[config.mk]
export PLATFORM = asap7
export DESIGN_NAME = error_decoder_flat
export DESIGN_NICKNAME = d
export VERILOG_FILES = /design/src/rtl/error_decoder_if.sv /design/src/rtl/error_decoder.sv /design/src/flat_wrapper.sv
export SDC_FILE = /design/constraint.sdc
export NUM_CORES = 1
export LEC_CHECK = 0
export ABC_AREA = 0
export ABC_CLOCK_PERIOD_IN_PS = 570
export BUFFER_PORTS_ARGS = -buffer_cell BUFx2_ASAP7_75t_R
export CORE_UTILIZATION = 49
export CORNER = BC
export CTS_BUF_LIST = BUFx8_ASAP7_75t_R
export DETAILED_ROUTE_END_ITERATION = 10
export GPL_TIMING_DRIVEN = 0
export PLACE_DENSITY = 0.73
export SLEW_MARGIN = 20
export SYNTH_ARGS = -nofsm -noshare
export SYNTH_HDL_FRONTEND = slang
export SYNTH_SLANG_ARGS = --single-unit
[constraint.sdc]
# times in ps, capacitances in fF
create_clock -name clk -period 570 [get_ports clk]
set_clock_uncertainty 15 [all_clocks]
set_input_delay 0 -clock clk [delete_from_list [all_inputs] [get_ports clk]]
set_output_delay 0 -clock clk [all_outputs]
set_load 0.5 [all_outputs]
[src/rtl/error_decoder_if.sv]
// error_decoder_if: error-code input and DPWM/compensator status outputs of error_decoder.
interface error_decoder_if;
    logic [3:0] en;
    logic       pwm;
    logic [7:0] duty;
    logic       update;
    logic       sat_hi;
    logic       sat_lo;
    logic       code_err;
    modport master (output en, input pwm, duty, update, sat_hi, sat_lo, code_err);
    modport slave  (input en, output pwm, duty, update, sat_hi, sat_lo, code_err);
endinterface

[src/rtl/error_decoder.sv]
// error_decoder: decodes a 4-bit error code into a clamped duty update driving an 8-bit DPWM.
module error_decoder #(
    parameter int DUTY_INIT  = 128,
    parameter int DUTY_MIN   = 16,
    parameter int DUTY_MAX   = 240,
    parameter int UPDATE_DIV = 4,
    parameter int GAIN_SHIFT = 0
) (
    input  logic            clk,
    input  logic            rst,
    error_decoder_if.slave  bus
);
    typedef enum logic [1:0] {RUN, CALC, CLAMP} state_t;
    localparam logic signed [9:0] SMIN = 10'(DUTY_MIN);
    localparam logic signed [9:0] SMAX = 10'(DUTY_MAX);
    state_t            state;
    logic [7:0]        cnt;
    logic [7:0]        duty_active;
    logic [3:0]        pcnt;
    logic [3:0]        en_q;
    logic signed [9:0] sum;
    logic signed [9:0] en_ext;
    logic signed [9:0] err;
    logic              wrap;
    logic              last;
    logic              bad;
    assign wrap   = cnt == 8'd255;
    assign last   = pcnt == 4'(UPDATE_DIV - 1);
    // codes 5..11 lie outside -4..+4 and contribute nothing
    assign bad    = en_q >= 4'd5 && en_q <= 4'd11;
    assign en_ext = {{6{en_q[3]}}, en_q};
    assign err    = bad ? 10'sd0 : en_ext <<< GAIN_SHIFT;
    always_ff @(posedge clk) begin
        if (rst) begin
            state        <= RUN;
            cnt          <= '0;
            pcnt         <= '0;
            duty_active  <= 8'(DUTY_INIT);
            en_q         <= '0;
            sum          <= '0;
            bus.duty     <= 8'(DUTY_INIT);
            bus.pwm      <= 1'b0;
            bus.update   <= 1'b0;
            bus.sat_hi   <= 1'b0;
            bus.sat_lo   <= 1'b0;
            bus.code_err <= 1'b0;
        end else begin
            cnt        <= cnt + 8'd1;
            bus.pwm    <= cnt < duty_active;
            bus.update <= 1'b0;
            if (wrap) begin
                duty_active <= bus.duty;
                pcnt        <= last ? 4'd0 : pcnt + 4'd1;
            end
            case (state)
                RUN: if (wrap && last) begin
                    en_q  <= bus.en;
                    state <= CALC;
                end
                CALC: begin
                    sum   <= $signed({2'b00, bus.duty}) + err;
                    state <= CLAMP;
                end
                CLAMP: begin
                    bus.duty     <= sum > SMAX ? 8'(DUTY_MAX) : sum < SMIN ? 8'(DUTY_MIN) : sum[7:0];
                    bus.sat_hi   <= sum > SMAX;
                    bus.sat_lo   <= sum < SMIN;
                    bus.code_err <= bad;
                    bus.update   <= 1'b1;
                    state        <= RUN;
                end
                default: state <= RUN;
            endcase
        end
    end
endmodule

[src/flat_wrapper.sv]
// flat-port wrapper written by rule: the top's interface ports become plain ports
module error_decoder_flat 
#(
    parameter int DUTY_INIT  = 128,
    parameter int DUTY_MIN   = 16,
    parameter int DUTY_MAX   = 240,
    parameter int UPDATE_DIV = 4,
    parameter int GAIN_SHIFT = 0
)
  (clk, rst, bus_en, bus_pwm, bus_duty, bus_update, bus_sat_hi, bus_sat_lo, bus_code_err);
  error_decoder_if bus_i ();
  input  logic clk;
  input  logic rst;
  input wire logic [$bits(bus_i.en)-1:0] bus_en;
  output wire logic [$bits(bus_i.pwm)-1:0] bus_pwm;
  output wire logic [$bits(bus_i.duty)-1:0] bus_duty;
  output wire logic [$bits(bus_i.update)-1:0] bus_update;
  output wire logic [$bits(bus_i.sat_hi)-1:0] bus_sat_hi;
  output wire logic [$bits(bus_i.sat_lo)-1:0] bus_sat_lo;
  output wire logic [$bits(bus_i.code_err)-1:0] bus_code_err;
  assign bus_i.en = bus_en;
  assign bus_pwm = bus_i.pwm;
  assign bus_duty = bus_i.duty;
  assign bus_update = bus_i.update;
  assign bus_sat_hi = bus_i.sat_hi;
  assign bus_sat_lo = bus_i.sat_lo;
  assign bus_code_err = bus_i.code_err;
  error_decoder #(.DUTY_INIT(DUTY_INIT), .DUTY_MIN(DUTY_MIN), .DUTY_MAX(DUTY_MAX), .UPDATE_DIV(UPDATE_DIV), .GAIN_SHIFT(GAIN_SHIFT)) u_core (.clk(clk), .rst(rst), .bus(bus_i));
endmodule
==> impl_metrics.py <==
metrics = {
    "timing": {
        "fin_crit_sh": 0.466,
        "fmax_mhz": 3760,
        "fin_setup_tns_ps": 0,
        "finalHoldViolations": 0,
        "rsz0062_at_grt": "no",
        "tightest_slew_ps": 63.0,
        "timing.slew.headroom": 0.803,
        "min_period_ps": 266,
        "finalSetupViolCount": 0,
        "slew_violations": 0,
    },
    "worst_setup_path": {
        "critical-path-slowest-cell": "DFFHQNx1",
        "path_cells": "OR5x1, OR4x1, BUFx6f, OR4x1, BUFx6f, NAND2x1, OA211x2, BUFx2",
        "critPathArrivalTime_ps": 281,
        "cp.required_ps": 586,
        "crit_type": "flop to flop",
        "reg2regPathDepth": 8,
        "startpoint_type": "flop",
        "cp_slowest_stage_delay_ps": 49,
        "worst-path-max-fanout": 10,
        "endpoint_kind": "flop",
    },
    "die": {
        "die_w_um": 10.8,
        "die-height_um": 10.8,
        "die_area_um2": 117,
        "design.core.area_um2": 76.0,
        "start_util": 0.502,
        "fp-row-count": 32,
        "io_pins": 19,
    },
    "cells_and_area": {
        "fin_util": 0.574,
        "diodes": 0,
        "drive_gt1_frac": 0.393,
        "layout_common_cells": "BUFx2, DFFHQNx1, INVx1, NAND2x1, OA211x2",
        "fill_cells": 413,
        "final_cells": 400,
        "nets": 341,
        "final_common_cell": "BUFx2",
        "syn_to_final_growth_pct": 14.2,
    },
    "cts": {
        "cts.sinks": 49,
        "postCtsSetupBuffers": 0,
        "cts.clk_slew.worst_paths_ps": 15,
        "clockRootBuffer": "BUFx8",
        "cts_buffer_depth": 2,
        "cts_tree": "built",
        "htreeDepth": 2,
        "clkLatencyLatePin_ps": 37,
        "cts_resized": 0,
        "numCtsBuffers": 5,
    },
    "global_routing": {
        "grt-ovfl-total": 0,
        "grt_max_degree": 16,
        "grtUsageTotal": 0.0691,
        "grt_first_pass_wirelength_um": 1090,
        "grt_pass1_vias": 2459,
    },
    "detailed_routing": {
        "wl_um": 645,
        "vias_per_cell": 6.65,
        "ant_nets": 0,
        "num_vias": 2658,
        "drc_errors": 0,
        "initialDrtViolationCount": 55,
        "first_pass_iters": 4,
        "wire_per_inst_um": 1.61,
    },
    "logic_synthesis": {
        "synth.distinct_cells": 30,
        "syn_area_per_cell_um2": 0.129,
        "ys_warn_count": 1,
        "syn_inst": 296,
        "syn_area_um2": 38.2,
        "syn_nets": 302,
        "synth-seq-cells": 49,
        "seq_area_frac_synth": 0.374,
    },
    "power_and_ir_drop": {
        "power.leakage_uw": 0.0293,
        "peakVddDrop_v": 0.00159,
        "powerDensity_nw_per_um2": 5400,
        "total_power_uw": 235,
    },
    "worst_hold_path": {
        "holdPathStages": 5,
        "min_path_type": "input port to flop",
    },
    "placed_design": {
        "gp_congestion": 0.516,
        "port_buffers": 17,
        "hpwlAfterDp_um": 487,
        "dp_cells": 377,
    },
    "status": {
        "outcome": "completed",
    },
    "flow_run": {
        "cap_violations": 0,
    },
}
[flip-flops by register name (all words and copies together) (netlist names)]
name                 count
u_core.duty_active       8
u_core.bus.sat_hi        1
u_core.state             2
u_core.bus.duty          8
u_core.bus.pwm           1
u_core.pcnt              4
u_core.cnt               8
u_core.bus.update        1
u_core.en_q              4
u_core.sum              10
u_core.bus.sat_lo        1
u_core.bus.code_err      1
[routing by layer]
layer | global-route usage | routed length [um]
M6 | 0 | 0
M5 | 0.0135 | 10
M4 | 0.0167 | 41
M3 | 0.150 | 333
M2 | 0.152 | 260
M7 | 0 | 0
[power breakdown]
part	total (uW)	leakage, uW	internal (uW)	switching [uW]
clock	95.3	0.00103	49.8	45.5
combinational	8.67	0.0203	4.64	4.01
sequential	132	0.00798	130	1.18
total	235	0.0293	185	50.7
[kinds of logic after synthesis]
family / count (synthesis) / share of synthesized area
DFF: 49 / 0.374
buffers and inverters: 56 / 0.0832
xor gates and xnor gates: 17 / 0.0713
and+or+nand+nor: 97 / 0.232
AOI/OAI and AO/OA: 77 / 0.239
[critical path, delay by kind of cell, from the launching register on]
family                 cells  cell delay [ps]
and+or+nand+nor            4              122
DFF                        1               49
AOI/OAI and AO/OA          1               20
buffers and inverters      3               48
[layout make-up]
cell class,count,area (um2),area share
multi-input cells,191,20.7,0.476
flip-flops and latches,49,14.3,0.328
repair buffers,32,2.33,0.0535
well taps,64,1.87,0.0428
plain buffers,20,1.60,0.0368
inverters,36,1.57,0.0361
clock buffers,6,1.05,0.0241
clock inverters,2,0.160,0.00368
[final timing paths]
check                                        end                           start  slack (ps)
hold / removal    u_core.bus.sat_hi$_SDFFE_PP0P_                             rst           3
hold reg to reg   u_core.bus.sat_lo$_SDFFE_PP0P_  u_core.bus.sat_lo$_SDFFE_PP0P_          26
setup reg to reg     u_core.en_q[0]$_SDFFE_PP0P_        u_core.cnt[3]$_SDFF_PP0_         304
setup / recovery     u_core.en_q[0]$_SDFFE_PP0P_        u_core.cnt[3]$_SDFF_PP0_         304
[per-stage QoR]
step	hold slack (ps)	worst slack (ps)	instance area, um2
after floorplan	-3.92	326	38.2
after global placement	7.41	314	41.3
after detailed placement	7.51	314	41.3
after CTS	2.76	306	43.6
after global routing	2.54	295	43.6
final	3.29	304	43.6
[cells in the mapped netlist]
library cell	instances	area, um2
AOI211x1	1	0.175
DFFHQNx1	49	14.3
AND2x2	17	1.49
AO222x2	2	0.350
OR2x2	5	0.437
OAI21x1	6	0.700
AND5x1	2	0.233
AO22x1	3	0.394
OR3x1	9	0.787
BUFx2	18	1.31
NOR2x1	11	0.962
AO221x1	5	0.729
AOI21x1	7	0.816
AND4x1	4	0.408
OR5x1	2	0.233
OAI22x1	4	0.583
AO32x1	3	0.350
AOI22x1	2	0.292
AO21x1	13	1.14
OA21x2	6	0.612
INVx1	36	1.57
XOR2x2	6	0.962
XNOR2x2	11	1.76
AND3x1	10	0.875
NOR3x1	2	0.321
BUFx6f	2	0.292
OA22x2	3	0.437
OA211x2	22	2.57
NAND2x1	30	2.62
OR4x1	5	0.510
[what timing repair did]
item,CTS,global route
setup endpoints to repair,0,0
endpoints found under the hold margin,15,0
hold buffers,15,0
Power figures use the tool's default switching activity.
